<file path="config.mk">
export PLATFORM = ihp-sg13g2
export DESIGN_NAME = apb_master
export DESIGN_NICKNAME = d
export VERILOG_FILES = /design/src/rtl/apb_master.sv
export SDC_FILE = /design/constraint.sdc
export NUM_CORES = 1
export LEC_CHECK = 0
export ABC_AREA = 0
export BUFFER_PORTS_ARGS = -buffer_cell sg13g2_buf_2
export CAP_MARGIN = 5
export CORE_MARGIN = 24
export CORE_UTILIZATION = 45
export CTS_CLUSTER_DIAMETER = 50
export DETAILED_ROUTE_END_ITERATION = 16
export GPL_TIMING_DRIVEN = 0
export PLACE_DENSITY = 0.73
export SYNTH_ARGS = -nofsm -noshare
export SYNTH_HDL_FRONTEND = slang
export SYNTH_SLANG_ARGS = --single-unit
</file>
<file path="constraint.sdc">
create_clock -name PCLK -period 1.46 [get_ports PCLK]
set_input_delay 0.146 -clock PCLK [delete_from_list [all_inputs] [get_ports PCLK]]
set_output_delay 0.146 -clock PCLK [all_outputs]
set_load 0.02 [all_outputs]
</file>
<file path="src/rtl/apb_master.sv">
`default_nettype none
// ============================================================================
// Module   : apb_master
// Purpose  : Single-command APB master serving two slaves. A command is
//            accepted in IDLE, decoded on addr[7:6] (00 -> slave 1,
//            01 -> slave 2, 1x -> decode error), and run as a SETUP/ACCESS
//            bus cycle. A wait-state counter aborts the transfer after
//            TIMEOUT ACCESS cycles without PREADY. Each command ends in a
//            single-cycle rsp_valid pulse carrying read data and an error flag.
// Ports    : PCLK, PRESET              clock, async active-high reset
//            cmd_valid/ready/write/addr/wdata   command handshake
//            rsp_valid/rdata/err       one-cycle completion pulse
//            PSEL1, PSEL2, PENABLE, PWRITE, PADDR, PWDATA   APB request
//            PRDATA1/2, PREADY1/2      APB completion from each slave
// Revision : 1.0  initial release
// ============================================================================
module apb_master #(
  parameter int TIMEOUT = 16
) (
  input  logic       PCLK,
  input  logic       PRESET,
  input  logic       cmd_valid,
  output logic       cmd_ready,
  input  logic       cmd_write,
  input  logic [7:0] cmd_addr,
  input  logic [7:0] cmd_wdata,
  output logic       rsp_valid,
  output logic [7:0] rsp_rdata,
  output logic       rsp_err,
  output logic       PSEL1,
  output logic       PSEL2,
  output logic       PENABLE,
  output logic       PWRITE,
  output logic [7:0] PADDR,
  output logic [7:0] PWDATA,
  input  logic [7:0] PRDATA1,
  input  logic [7:0] PRDATA2,
  input  logic       PREADY1,
  input  logic       PREADY2
);

  localparam logic [1:0] c_st_idle   = 2'd0;
  localparam logic [1:0] c_st_setup  = 2'd1;
  localparam logic [1:0] c_st_access = 2'd2;

  // Count value at which the next low-PREADY ACCESS cycle is the last allowed.
  localparam logic [7:0] c_tmo_last  = 8'(TIMEOUT - 1);

  logic [1:0] state_q, state_d;
  logic       rdy_q;      // low until the first edge after reset release
  logic       sel_q;      // 0 = slave 1, 1 = slave 2
  logic       pwrite_q;
  logic [7:0] paddr_q;
  logic [7:0] pwdata_q;
  logic [7:0] cnt_q;
  logic       rsp_valid_q;
  logic       rsp_err_q;
  logic [7:0] rsp_rdata_q;

  logic       w_accept;
  logic       w_dec_err;
  logic       w_ready_sel;
  logic [7:0] w_rdata_sel;
  logic       w_timeout;

  assign w_accept    = cmd_valid & cmd_ready;
  assign w_dec_err   = cmd_addr[7];
  // Only the selected slave's handshake is observed.
  assign w_ready_sel = sel_q ? PREADY2 : PREADY1;
  assign w_rdata_sel = sel_q ? PRDATA2 : PRDATA1;
  assign w_timeout   = ~w_ready_sel & (cnt_q == c_tmo_last);

  // --------------------------------------------------------------------------
  // State register
  // --------------------------------------------------------------------------
  always_ff @(posedge PCLK or posedge PRESET) begin
    if (PRESET) begin
      state_q <= c_st_idle;
    end else begin
      state_q <= state_d;
    end
  end

  // --------------------------------------------------------------------------
  // Next-state logic
  // --------------------------------------------------------------------------
  always_comb begin
    state_d = state_q;
    case (state_q)
      c_st_idle: begin
        // Decode errors complete without a bus cycle.
        if (w_accept && !w_dec_err) begin
          state_d = c_st_setup;
        end
      end
      c_st_setup: begin
        state_d = c_st_access;
      end
      c_st_access: begin
        if (w_ready_sel || w_timeout) begin
          state_d = c_st_idle;
        end
      end
      default: begin
        state_d = c_st_idle;
      end
    endcase
  end

  // --------------------------------------------------------------------------
  // Outputs. Bus strobes are decoded from the state register so that an
  // asynchronous reset drops them without waiting for a clock edge.
  // --------------------------------------------------------------------------
  always_comb begin
    cmd_ready = (state_q == c_st_idle) & rdy_q;
    PSEL1     = (state_q != c_st_idle) & ~sel_q;
    PSEL2     = (state_q != c_st_idle) &  sel_q;
    PENABLE   = (state_q == c_st_access);
    PWRITE    = pwrite_q;
    PADDR     = paddr_q;
    PWDATA    = pwdata_q;
    rsp_valid = rsp_valid_q;
    rsp_err   = rsp_err_q;
    rsp_rdata = rsp_rdata_q;
  end

  // --------------------------------------------------------------------------
  // Command capture, wait-state counter and response generation
  // --------------------------------------------------------------------------
  always_ff @(posedge PCLK or posedge PRESET) begin
    if (PRESET) begin
      rdy_q       <= 1'b0;
      sel_q       <= 1'b0;
      pwrite_q    <= 1'b0;
      paddr_q     <= 8'h00;
      pwdata_q    <= 8'h00;
      cnt_q       <= 8'h00;
      rsp_valid_q <= 1'b0;
      rsp_err_q   <= 1'b0;
      rsp_rdata_q <= 8'h00;
    end else begin
      rdy_q       <= 1'b1;
      rsp_valid_q <= 1'b0;
      rsp_err_q   <= 1'b0;
      rsp_rdata_q <= 8'h00;

      if (w_accept) begin
        if (w_dec_err) begin
          rsp_valid_q <= 1'b1;
          rsp_err_q   <= 1'b1;
        end else begin
          // Bus fields are only reloaded for a real transfer; they hold
          // their previous values across decode errors and idle periods.
          sel_q    <= cmd_addr[6];
          paddr_q  <= cmd_addr;
          pwrite_q <= cmd_write;
          pwdata_q <= cmd_write ? cmd_wdata : 8'h00;
          cnt_q    <= 8'h00;
        end
      end

      if (state_q == c_st_access) begin
        if (w_ready_sel) begin
          rsp_valid_q <= 1'b1;
          rsp_rdata_q <= pwrite_q ? 8'h00 : w_rdata_sel;
        end else if (w_timeout) begin
          rsp_valid_q <= 1'b1;
          rsp_err_q   <= 1'b1;
        end else begin
          cnt_q <= cnt_q + 8'd1;
        end
      end
    end
  end

endmodule
`default_nettype wire

</file>
==> impl_metrics.csv, run 1 <==
group,metric,value,unit
run_status,outcome,"finished clean",
finish,final_layout_size_suffix_gt1_share,32.4,%
timing,fmaxAchievable,839,MHz
die,die_area,0.0170,mm2
routing,detailedRoute.firstPassIterationCount,4,
logic_synthesis,post_synth_instance_area,0.00305,mm2
timing,worst_slew_margin_rel,87.4,%
logic_synthesis,synth.ff_latch_count,37,
placement,numPortBuffers,66,
logic_synthesis,post-synth-top-area-cell,"dfrbpq_1",
routing,ant_nets,0,
timing,finalCriticalPeriod,1190,ps
worst_hold_path,worst_hold_path.num_cells,3,
clock_tree,path_clk_slew,40,ps
setup_path,path_delay_family,"buffers and inverters",
die,start_util,46.9,%
finish,antenna_cells_inserted,0,
setup_path,cp_slowest_cell,"dfrbpq_1",
logic_synthesis,synth_seq_area_share,59.4,%
worst_hold_path,hp-class,"primary input to register",
clock_tree,number_of_buffers_inserted_to_repair_setup_after_cts,0,
power_and_ir_drop,power.leakage,184,nW
clock_tree,cts_root_buffer,"buf_4",
die,top_level_ports,69,
routing,wl_per_cell,26.1,um
setup_path,reg2reg_from,"sel_q",
clock_tree,cts_htree_levels,3,
grt,first_pass_grt_wire_length,10200,um
setup_path,timing.critical_path.slowest_cell_delay,200,ps
logic_synthesis,synth_flop_cell,"dfrbpq_1",
logic_synthesis,mappedNetlistNets,203,
routing,first_iter_violations,70,
placement,gp_routability_congestion,0.601,
grt,antenna_found_initial,0,
timing,finalHoldWorstSlack,88.8,ps
timing,final_max_tran_viols,0,
setup_path,r2r_end,"cnt_q[1]",
power_and_ir_drop,power_density,663,mW/mm2
setup_path,path_max_fanout,8,
power_and_ir_drop,irDropWorstVdd,0.00350,V
setup_path,arrival,1050,ps
logic_synthesis,synth.yosys.warnings,1,
setup_path,cell_chain_of_the_critical_path,"buf_1 > buf_1 > buf_1 > nor2b_1 > buf_2",
setup_path,timing.critical_path.buf_inv,4,
logic_synthesis,post_synth.cell_area_avg,18.5,um2
die,num_rows,21,
worst_hold_path,min_from,"cmd_wdata[7]",
timing,fin_crit_sh,81.6,%
logic_synthesis,post_synth_inst_count,165,
routing,via_total_after_detailed_routing,1383,
clock_tree,postCtsResizedCells,0,
grt,overflow,0,
routing,viasPerCell,5.40,
logic_synthesis,netlist_top_cells_count,"37 x dfrbpq_1, 18 x nand2_1, 15 x o21ai_1",
routing,remaining_drc_errors,0,
die,die_h,130,um
clock_tree,clk_latency,230,ps
timing,fanout_violations,0,
setup_path,timing.critical_path.mode_cell,"buf_1",
setup_path,worstSetupPathType,"register to primary output",
clock_tree,tritoncts,"done",
grt,track_usage,5.47,%
finish,area_overhead_vs_synth,27.5,%
clock_tree,clock_sink_count,37,
grt,first_global_vias,1517,
routing,wl,6670,um
logic_synthesis,post_synth_main_area_contributors,"dfrbpq_1 59%, mux2_1 6.5%, o21ai_1 4.5%, nand2_1 4.3%, nor2_1 3.3%",
die,coreArea,0.00652,mm2
logic_synthesis,synthMostInstantiatedCell,"dfrbpq_1",
setup_path,r2r_cells,6,
setup_path,timing.critical_path.required,1310,ps
finish,nFillCells,354,
timing,finalHoldViolations,0,
placement,detailed_place_hpwl,5430,um
die,floorplan.tapcells,0,
logic_synthesis,share_of_the_synthesized_area_in_the_top_cell_type,59.4,%
logic_synthesis,netlist-cell-type-count,25,
timing,worst_slew_pin_slew,316,ps
grt,grt_max_degree,9,
clock_tree,cts_made_buffers,9,
timing,setup_total_negative_slack,0,ps
clock_tree,cts_buffer_depth,2,
clock_tree,cts_hold_repair.buffers,0,
worst_hold_path,hold-path-endpoint,"PWDATA[7]",
setup_path,ff2ff_setup_slack,310,ps
timing,setup-violations-final,0,
setup_path,critical_path.endpoint_type,"primary output",
timing,finalClockSkew,4.80,ps
finish,fin_nets,293,
die,die-width,130,um
timing,grt_setup_unrepaired,"false",
setup_path,worst_setup_path_start_kind,"register",
flow_run,max-cap-violations,0,
-- cells by family after synthesis --
group,share of synthesized area (%)
flip-flops,59.4
multiplexers,6.54
AND/OR/NAND/NOR,19.1
other,0.475
buffers and inverters,4.28
AO/OA/AOI/OAI,10.2
-- metrics by stage --
stage / total power [W] / cells / utilization (%) / setup WS, ps / cell area [um2]
after floorplan: 0.00193 / 165 / - / 463 / 3050
after global placement: 0.00211 / 231 / 56.1 / 157 / 3650
after detailed placement: 0.00214 / 244 / 57.5 / 317 / 3750
after CTS: 0.00260 / 256 / 59.8 / 257 / 3890
after global routing: 0.00270 / 256 / 59.8 / 165 / 3890
final: 0.00258 / 256 / 59.8 / 268 / 3890
-- worst reg2reg max path: stages, from the launching register on --
cell      delay, ps
dfrbpq_1        200
mux2_1          170
buf_4            80
buf_1           140
nand2b_2        190
mux2_1          150
a21o_1          120
-- layer usage --
layer / up-vias / GRT usage (%) / wire (um)
Metal5: - / 0 / 0
Metal4: 0 / 0 / 86
Metal3: 10 / 10.3 / 3590
Metal2: 607 / 11.7 / 2990
Metal1: 766 / - / -
-- worst max-delay path by stage --
stage               slack (ps)        to  cells after the start   start
floorplan                  460  PADDR[0]                      1  PRESET
global placement           160   rsp_err                      2  PRESET
detailed placement         320  cnt_q[1]                      6   sel_q
CTS                        260     PSEL2                      5   sel_q
global route               160     PSEL2                      5   sel_q
finish                     270     PSEL2                      5   sel_q
-- sequential cells by signal, indices dropped and copies added, names as in the netlist --
| register | count |
|---|---|
| cnt_q | 8 |
| rsp_rdata | 8 |
| rsp_err | 1 |
| sel_q | 1 |
| rsp_valid | 1 |
| PWDATA | 8 |
| rdy_q | 1 |
| PADDR | 6 |
| state_q | 2 |
| PWRITE | 1 |
-- cells in the final DEF, fill, tap and decap left out, drive strengths merged --
cell type / n
nand3: 6
nand3b: 1
nor2b: 10
nand2b: 4
buf: 99
and2: 1
o21ai: 15
or4: 5
a21oi: 11
tiehi: 1
a21o: 4
dfrbpq: 37
a22oi: 1
nand4: 2
a221oi: 1
nand2: 18
nor4: 2
tielo: 1
inv: 10
nor2: 16
mux2: 11
-- where the power goes --
group / switching, W / internal [W]
combinational: 0.000254 / 0.000217
clock: 0.000234 / 0.000232
sequential: 0.0000673 / 0.00158
-- cell type report --
class | count | area, um2 | area share (%)
flip-flops and latches | 37 | 1810 | 46.6
inverters | 7 | 38.1 | 0.979
repair buffers | 79 | 693 | 17.8
tie cells | 2 | 14.5 | 0.373
clock inverters | 3 | 16.3 | 0.419
plain buffers | 11 | 92.5 | 2.38
multi-input cells | 108 | 1100 | 28.1
clock buffers | 9 | 131 | 3.36
Power figures use the tool's default switching activity.
==> inputs of run 2 (changes only) <==
--- a/config.mk
+++ b/config.mk
@@ -13,7 +13,7 @@
 export CTS_CLUSTER_DIAMETER = 50
 export DETAILED_ROUTE_END_ITERATION = 16
 export GPL_TIMING_DRIVEN = 0
-export PLACE_DENSITY = 0.73
+export PLACE_DENSITY = 0.76
 export SYNTH_ARGS = -nofsm -noshare
 export SYNTH_HDL_FRONTEND = slang
 export SYNTH_SLANG_ARGS = --single-unit
==> constraint.sdc (replaced) <==
create_clock -name PCLK -period 1 [get_ports PCLK]
set_input_delay 0.1 -clock PCLK [delete_from_list [all_inputs] [get_ports PCLK]]
set_output_delay 0.1 -clock PCLK [all_outputs]
set_load 0.02 [all_outputs]
==> impl_metrics.csv, run 2 (same netlist as run 1, synthesis figures left out) <==
group,metric,value,unit
grt,overflow,0,
routing,ant_nets,0,
setup_path,timing.critical_path.required,1110,ps
setup_path,path_max_fanout,7,
setup_path,ff2ff_setup_slack,-7,ps
power_and_ir_drop,power_density,940,mW/mm2
routing,detailedRoute.firstPassIterationCount,4,
setup_path,arrival,1110,ps
timing,worst_slew_margin_rel,90.4,%
timing,grt_setup_unrepaired,"true",
grt,first_pass_grt_wire_length,10300,um
placement,numPortBuffers,66,
finish,antenna_cells_inserted,0,
timing,finalClockSkew,5.74,ps
grt,antenna_found_initial,0,
setup_path,worstSetupPathType,"register to register",
finish,mostFrequentLayoutCell,"buf_2",
routing,metal4_length,58,um
setup_path,worst_setup_path_start_kind,"register",
finish,stdcell_count,268,
grt,track_usage,5.51,%
timing,finalHoldWorstSlack,45.3,ps
routing,route.metal3.wl,3580,um
setup_path,critical_path.endpoint_type,"register",
die,top_level_ports,69,
clock_tree,cts_root_buffer,"buf_4",
placement,dpl.cell_count,244,
die,die_area,0.0170,mm2
finish,post-route-util,62.7,%
timing,final_max_tran_viols,0,
die,num_rows,21,
setup_path,reg2reg_from,"sel_q",
die,start_util,46.9,%
setup_path,r2r_cells,5,
placement,gp_routability_congestion,0.598,
clock_tree,cts_buffer_depth,2,
flow_run,max-cap-violations,0,
timing,finalHoldViolations,0,
routing,via_total_after_detailed_routing,1411,
setup_path,timing.critical_path.slowest_cell_delay,200,ps
clock_tree,path_clk_slew,40,ps
timing,worst_slew_pin_slew,240,ps
grt,grt_max_degree,9,
worst_hold_path,min_from,"cmd_wdata[2]",
die,coreArea,0.00652,mm2
die,die_h,130,um
setup_path,cell_chain_of_the_critical_path,"mux2_2 > buf_8 > nand2b_2 > mux2_1 > a21o_1",
timing,fmaxAchievable,993,MHz
routing,viasPerCell,5.26,
power_and_ir_drop,power.leakage,178,nW
routing,wl,6930,um
timing,finalCriticalPeriod,1010,ps
placement,place_ws,-148,ps
routing,remaining_drc_errors,0,
setup_path,r2r_end,"cnt_q[1]",
timing,setup-violations-final,1,
clock_tree,cts_hold_repair.buffers,0,
routing,first_iter_violations,70,
timing,fanout_violations,0,
timing,fin_crit_sh,101,%
clock_tree,clk_latency,220,ps
routing,drt-metal2-wl,3290,um
worst_hold_path,worst_hold_path.num_cells,3,
clock_tree,tritoncts,"done",
finish,area_overhead_vs_synth,33.8,%
finish,fin_nets,305,
finish,most-common-layout-cells,"76 x buf_2, 32 x dfrbpq_1, 20 x buf_1",
die,floorplan.tapcells,0,
worst_hold_path,hold-path-endpoint,"PWDATA[2]",
placement,detailed_place_hpwl,5480,um
die,die-width,130,um
clock_tree,cts_htree_levels,3,
power_and_ir_drop,irDropWorstVdd,0.00701,V
run_status,failed_checks,"negative setup slack",
grt,first_global_vias,1519,
worst_hold_path,hp-class,"primary input to register",
clock_tree,clock_sink_count,37,
routing,wl_per_cell,25.8,um
finish,final_layout_size_suffix_gt1_share,38.8,%
run_status,outcome,"finished with violations",
timing,fin_ws,-7.35,ps
clock_tree,cts_made_buffers,9,
setup_path,cp_slowest_cell,"dfrbpq_2",
timing,setup_total_negative_slack,-7.35,ps
[run 2: cell types whose count changed in the layout (fill, tap and decap cells not counted), moves of 2 or more]
cell / before / now
buf_8: 0 / 3
buf_2: 69 / 76
dfrbpq_1: 37 / 32
dfrbpq_2: 0 / 5
buf_4: 10 / 12
[run 2: how the worst max path moves through the flow]
stage           start   endpoint  slack, ps
2_1_floorplan  PRESET   PADDR[0]         50
3_3_place_gp   PRESET  rsp_valid       -260
3_5_place_dp    sel_q   cnt_q[1]       -150
4_1_cts         sel_q   cnt_q[1]         -9
5_1_grt         sel_q      PSEL2        -60
6_report        sel_q   cnt_q[1]         -7
[run 2: final cells by class]
cell class | instances | area (um2)
plain buffers | 10 | 85.3
clock buffers | 9 | 131
clock inverters | 3 | 16.3
fillers | 344 | 2430
inverters | 7 | 39.9
multi-input cells | 108 | 1110
flip-flops and latches | 37 | 1820
tie cells | 2 | 14.5
repair buffers | 92 | 864
[run 2: routing by layer]
layer / up-vias / track usage [%] / part of all wire, %
Metal5: - / 0 / 0
Metal1: 792 / - / -
Metal4: 0 / 0 / 0.84
Metal3: 8 / 10.1 / 52
Metal2: 611 / 12.1 / 47
[run 2: worst max-delay path, delay by kind of cell, from the launching register on]
family / cells / cell delay, ps
DFF: 1 / 200
AOI/OAI and AO/OA: 1 / 90
muxes: 2 / 360
and+or+nand+nor: 1 / 160
buffers and inverters: 1 / 90
[run 2: where the power goes]
group	total, W	internal, W	switching, W
combinational	0.000762	0.000371	0.000392
sequential	0.00241	0.00231	0.0000967
clock	0.000666	0.000338	0.000328
total	0.00384	0.00302	0.000817
[run 2: metrics by stage]
step	area, um2	power (W)
after floorplan	3050	0.00282
after global placement	3650	0.00309
final	4090	0.00384
after CTS	3980	0.00384
after global routing	4090	0.00401
after detailed placement	3750	0.00312
[run 2: what timing repair did]
| action | 4_1_cts | 5_1_grt |
|---|---|---|
| pin swaps | 3 | 10 |
| gates resized for setup | 16 | 11 |
| setup endpoints to repair | 36 | 36 |
| setup buffers | 6 | 7 |
==> inputs of run 3 (changes only) <==
--- a/config.mk
+++ b/config.mk
@@ -8,6 +8,7 @@
 export ABC_AREA = 0
 export BUFFER_PORTS_ARGS = -buffer_cell sg13g2_buf_2
 export CAP_MARGIN = 5
+export CORE_ASPECT_RATIO = 1.2
 export CORE_MARGIN = 24
 export CORE_UTILIZATION = 45
 export CTS_CLUSTER_DIAMETER = 50
==> impl_metrics.csv, run 3 (same netlist as run 1, synthesis figures left out) <==
group,metric,value,unit
run_status,outcome,"finished with violations",
run_status,failed_checks,"negative setup slack",
timing,finalCriticalPeriod,1010,ps
clock_tree,cts_htree_levels,3,
die,start_util,46.9,%
routing,metal4_length,39,um
routing,route.metal3.wl,3280,um
setup_path,r2r_end,"cnt_q[1]",
setup_path,worstSetupStartpoint,"sel_q",
timing,grt_setup_unrepaired,"true",
setup_path,critical_path_depth,5,
setup_path,path_max_fanout,8,
worst_hold_path,hp-class,"primary input to register",
finish,nFillCells,348,
routing,wl_per_cell,25.7,um
finish,area_overhead_vs_synth,32.7,%
timing,worst_slew_pin_slew,229,ps
setup_path,timing.critical_path.slowest_cell_delay,200,ps
setup_path,timing.critical_path.required,1110,ps
clock_tree,cts_hold_repair.buffers,0,
timing,final_max_tran_viols,0,
routing,via_total_after_detailed_routing,1425,
routing,first_iter_violations,77,
clock_tree,path_clk_slew,40,ps
routing,top_layer,"Metal4",
routing,remaining_drc_errors,0,
grt,antenna_found_initial,0,
setup_path,ff2ff_setup_slack,-10,ps
timing,finalHoldViolations,0,
timing,setup_total_negative_slack,-10.3,ps
routing,ant_nets,0,
setup_path,reg2reg_from,"sel_q",
timing,finalClockSkew,4.76,ps
finish,most-common-layout-cells,"72 x buf_2, 34 x dfrbpq_1, 22 x buf_1",
clock_tree,cts_made_buffers,9,
die,die_h,138,um
setup_path,arrival,1120,ps
grt,grt_max_degree,9,
setup_path,critical_path.endpoint_type,"register",
finish,fin_nets,303,
timing,setup-violations-final,1,
setup_path,cell_chain_of_the_critical_path,"mux2_2 > buf_8 > nand2b_2 > mux2_1 > a21o_1",
clock_tree,clock_sink_count,37,
die,top_level_ports,69,
die,die_area,0.0170,mm2
timing,fanout_violations,0,
setup_path,path_delay_family,"multiplexers",
clock_tree,cts_buffer_depth,2,
setup_path,worst_setup_path_start_kind,"register",
placement,detailed_place_hpwl,5270,um
placement,place_ws,-144,ps
finish,post-route-util,62.2,%
timing,fin_ws,-10.3,ps
timing,fin_crit_sh,101,%
routing,detailedRoute.firstPassIterationCount,2,
power_and_ir_drop,irDropWorstVdd,0.00842,V
finish,mostFrequentLayoutCell,"buf_2",
clock_tree,cts_root_buffer,"buf_4",
setup_path,worstSetupPathType,"register to register",
timing,finalHoldWorstSlack,47.4,ps
placement,numPortBuffers,66,
setup_path,timing.critical_path.buf_inv,1,
die,coreArea,0.00651,mm2
finish,final_layout_size_suffix_gt1_share,36.8,%
die,die-width,123,um
timing,fmaxAchievable,990,MHz
placement,gp_routability_congestion,0.592,
timing,worst_slew_margin_rel,90.9,%
setup_path,r2r_cells,5,
routing,drt-metal2-wl,3510,um
grt,track_usage,5.38,%
routing,viasPerCell,5.36,
grt,first_global_vias,1464,
grt,first_pass_grt_wire_length,9890,um
power_and_ir_drop,power.leakage,176,nW
flow_run,max-cap-violations,0,
grt,overflow,0,
die,num_rows,23,
die,floorplan.tapcells,0,
setup_path,capturing_instance_or_port_of_the_critical_path,"cnt_q[1]",
power_and_ir_drop,power_density,945,mW/mm2
setup_path,cp_slowest_cell,"dfrbpq_2",
clock_tree,tritoncts,"done",
clock_tree,clk_latency,220,ps
routing,wl,6830,um
finish,antenna_cells_inserted,0,
==> run 3: changes by cell type in the layout (fill, tap and decap cells not counted), sizes merged <==
| cell | previous run | this run |
|---|---|---|
| buf | 111 | 109 |
==> run 3: how the worst min path moves through the flow <==
stage	start	to	cells after the start
3_3_place_gp	PWDATA[2]	PWDATA[2]	2
5_1_grt	cmd_wdata[2]	PWDATA[2]	3
4_1_cts	cmd_wdata[2]	PWDATA[2]	3
3_5_place_dp	PWDATA[7]	PWDATA[7]	2
6_report	cmd_wdata[7]	PWDATA[7]	3
2_1_floorplan	cmd_wdata[0]	PWDATA[0]	2
==> run 3: cell type report <==
cell class / instances / area [um2] / share of cell area (%)
flip-flops and latches: 37 / 1820 / 44.9
multi-input cells: 108 / 1110 / 27.5
repair buffers: 90 / 836 / 20.6
clock buffers: 9 / 131 / 3.22
plain buffers: 10 / 81.6 / 2.02
inverters: 7 / 39.9 / 0.985
clock inverters: 3 / 16.3 / 0.403
tie cells: 2 / 14.5 / 0.358
==> run 3: what timing repair did <==
action,4_1_cts,5_1_grt
resized for setup,15,6
pin swaps,3,3
endpoints found under the setup margin,36,23
setup buffers,5,6
==> run 3: stage by stage <==
stage	power (W)	area (um2)	instances
after floorplan	0.00282	3050	165
after global placement	0.00308	3650	231
after detailed placement	0.00312	3750	244
after CTS	0.00384	3980	260
after global routing	0.00400	4050	266
final	0.00383	4050	266
==> run 3: power by group <==
part           switching, W  internal, W
Sequential        0.0000952      0.00231
Clock              0.000335     0.000338
Combinational      0.000391     0.000360
Total              0.000821      0.00301
==> run 3: worst reg2reg max path: cells and delay by family (launching register included) <==
family,cells,stage delay (ps)
compound gates,1,110
buf+inv,1,90
flops,1,200
mux,2,340
simple gates,1,150
==> run 3: layer usage <==
layer | vias up | global-route usage [%]
Metal5 | - | 0
Metal4 | 0 | 0
Metal3 | 8 | 9.05
Metal2 | 632 | 12.9
Metal1 | 785 | -
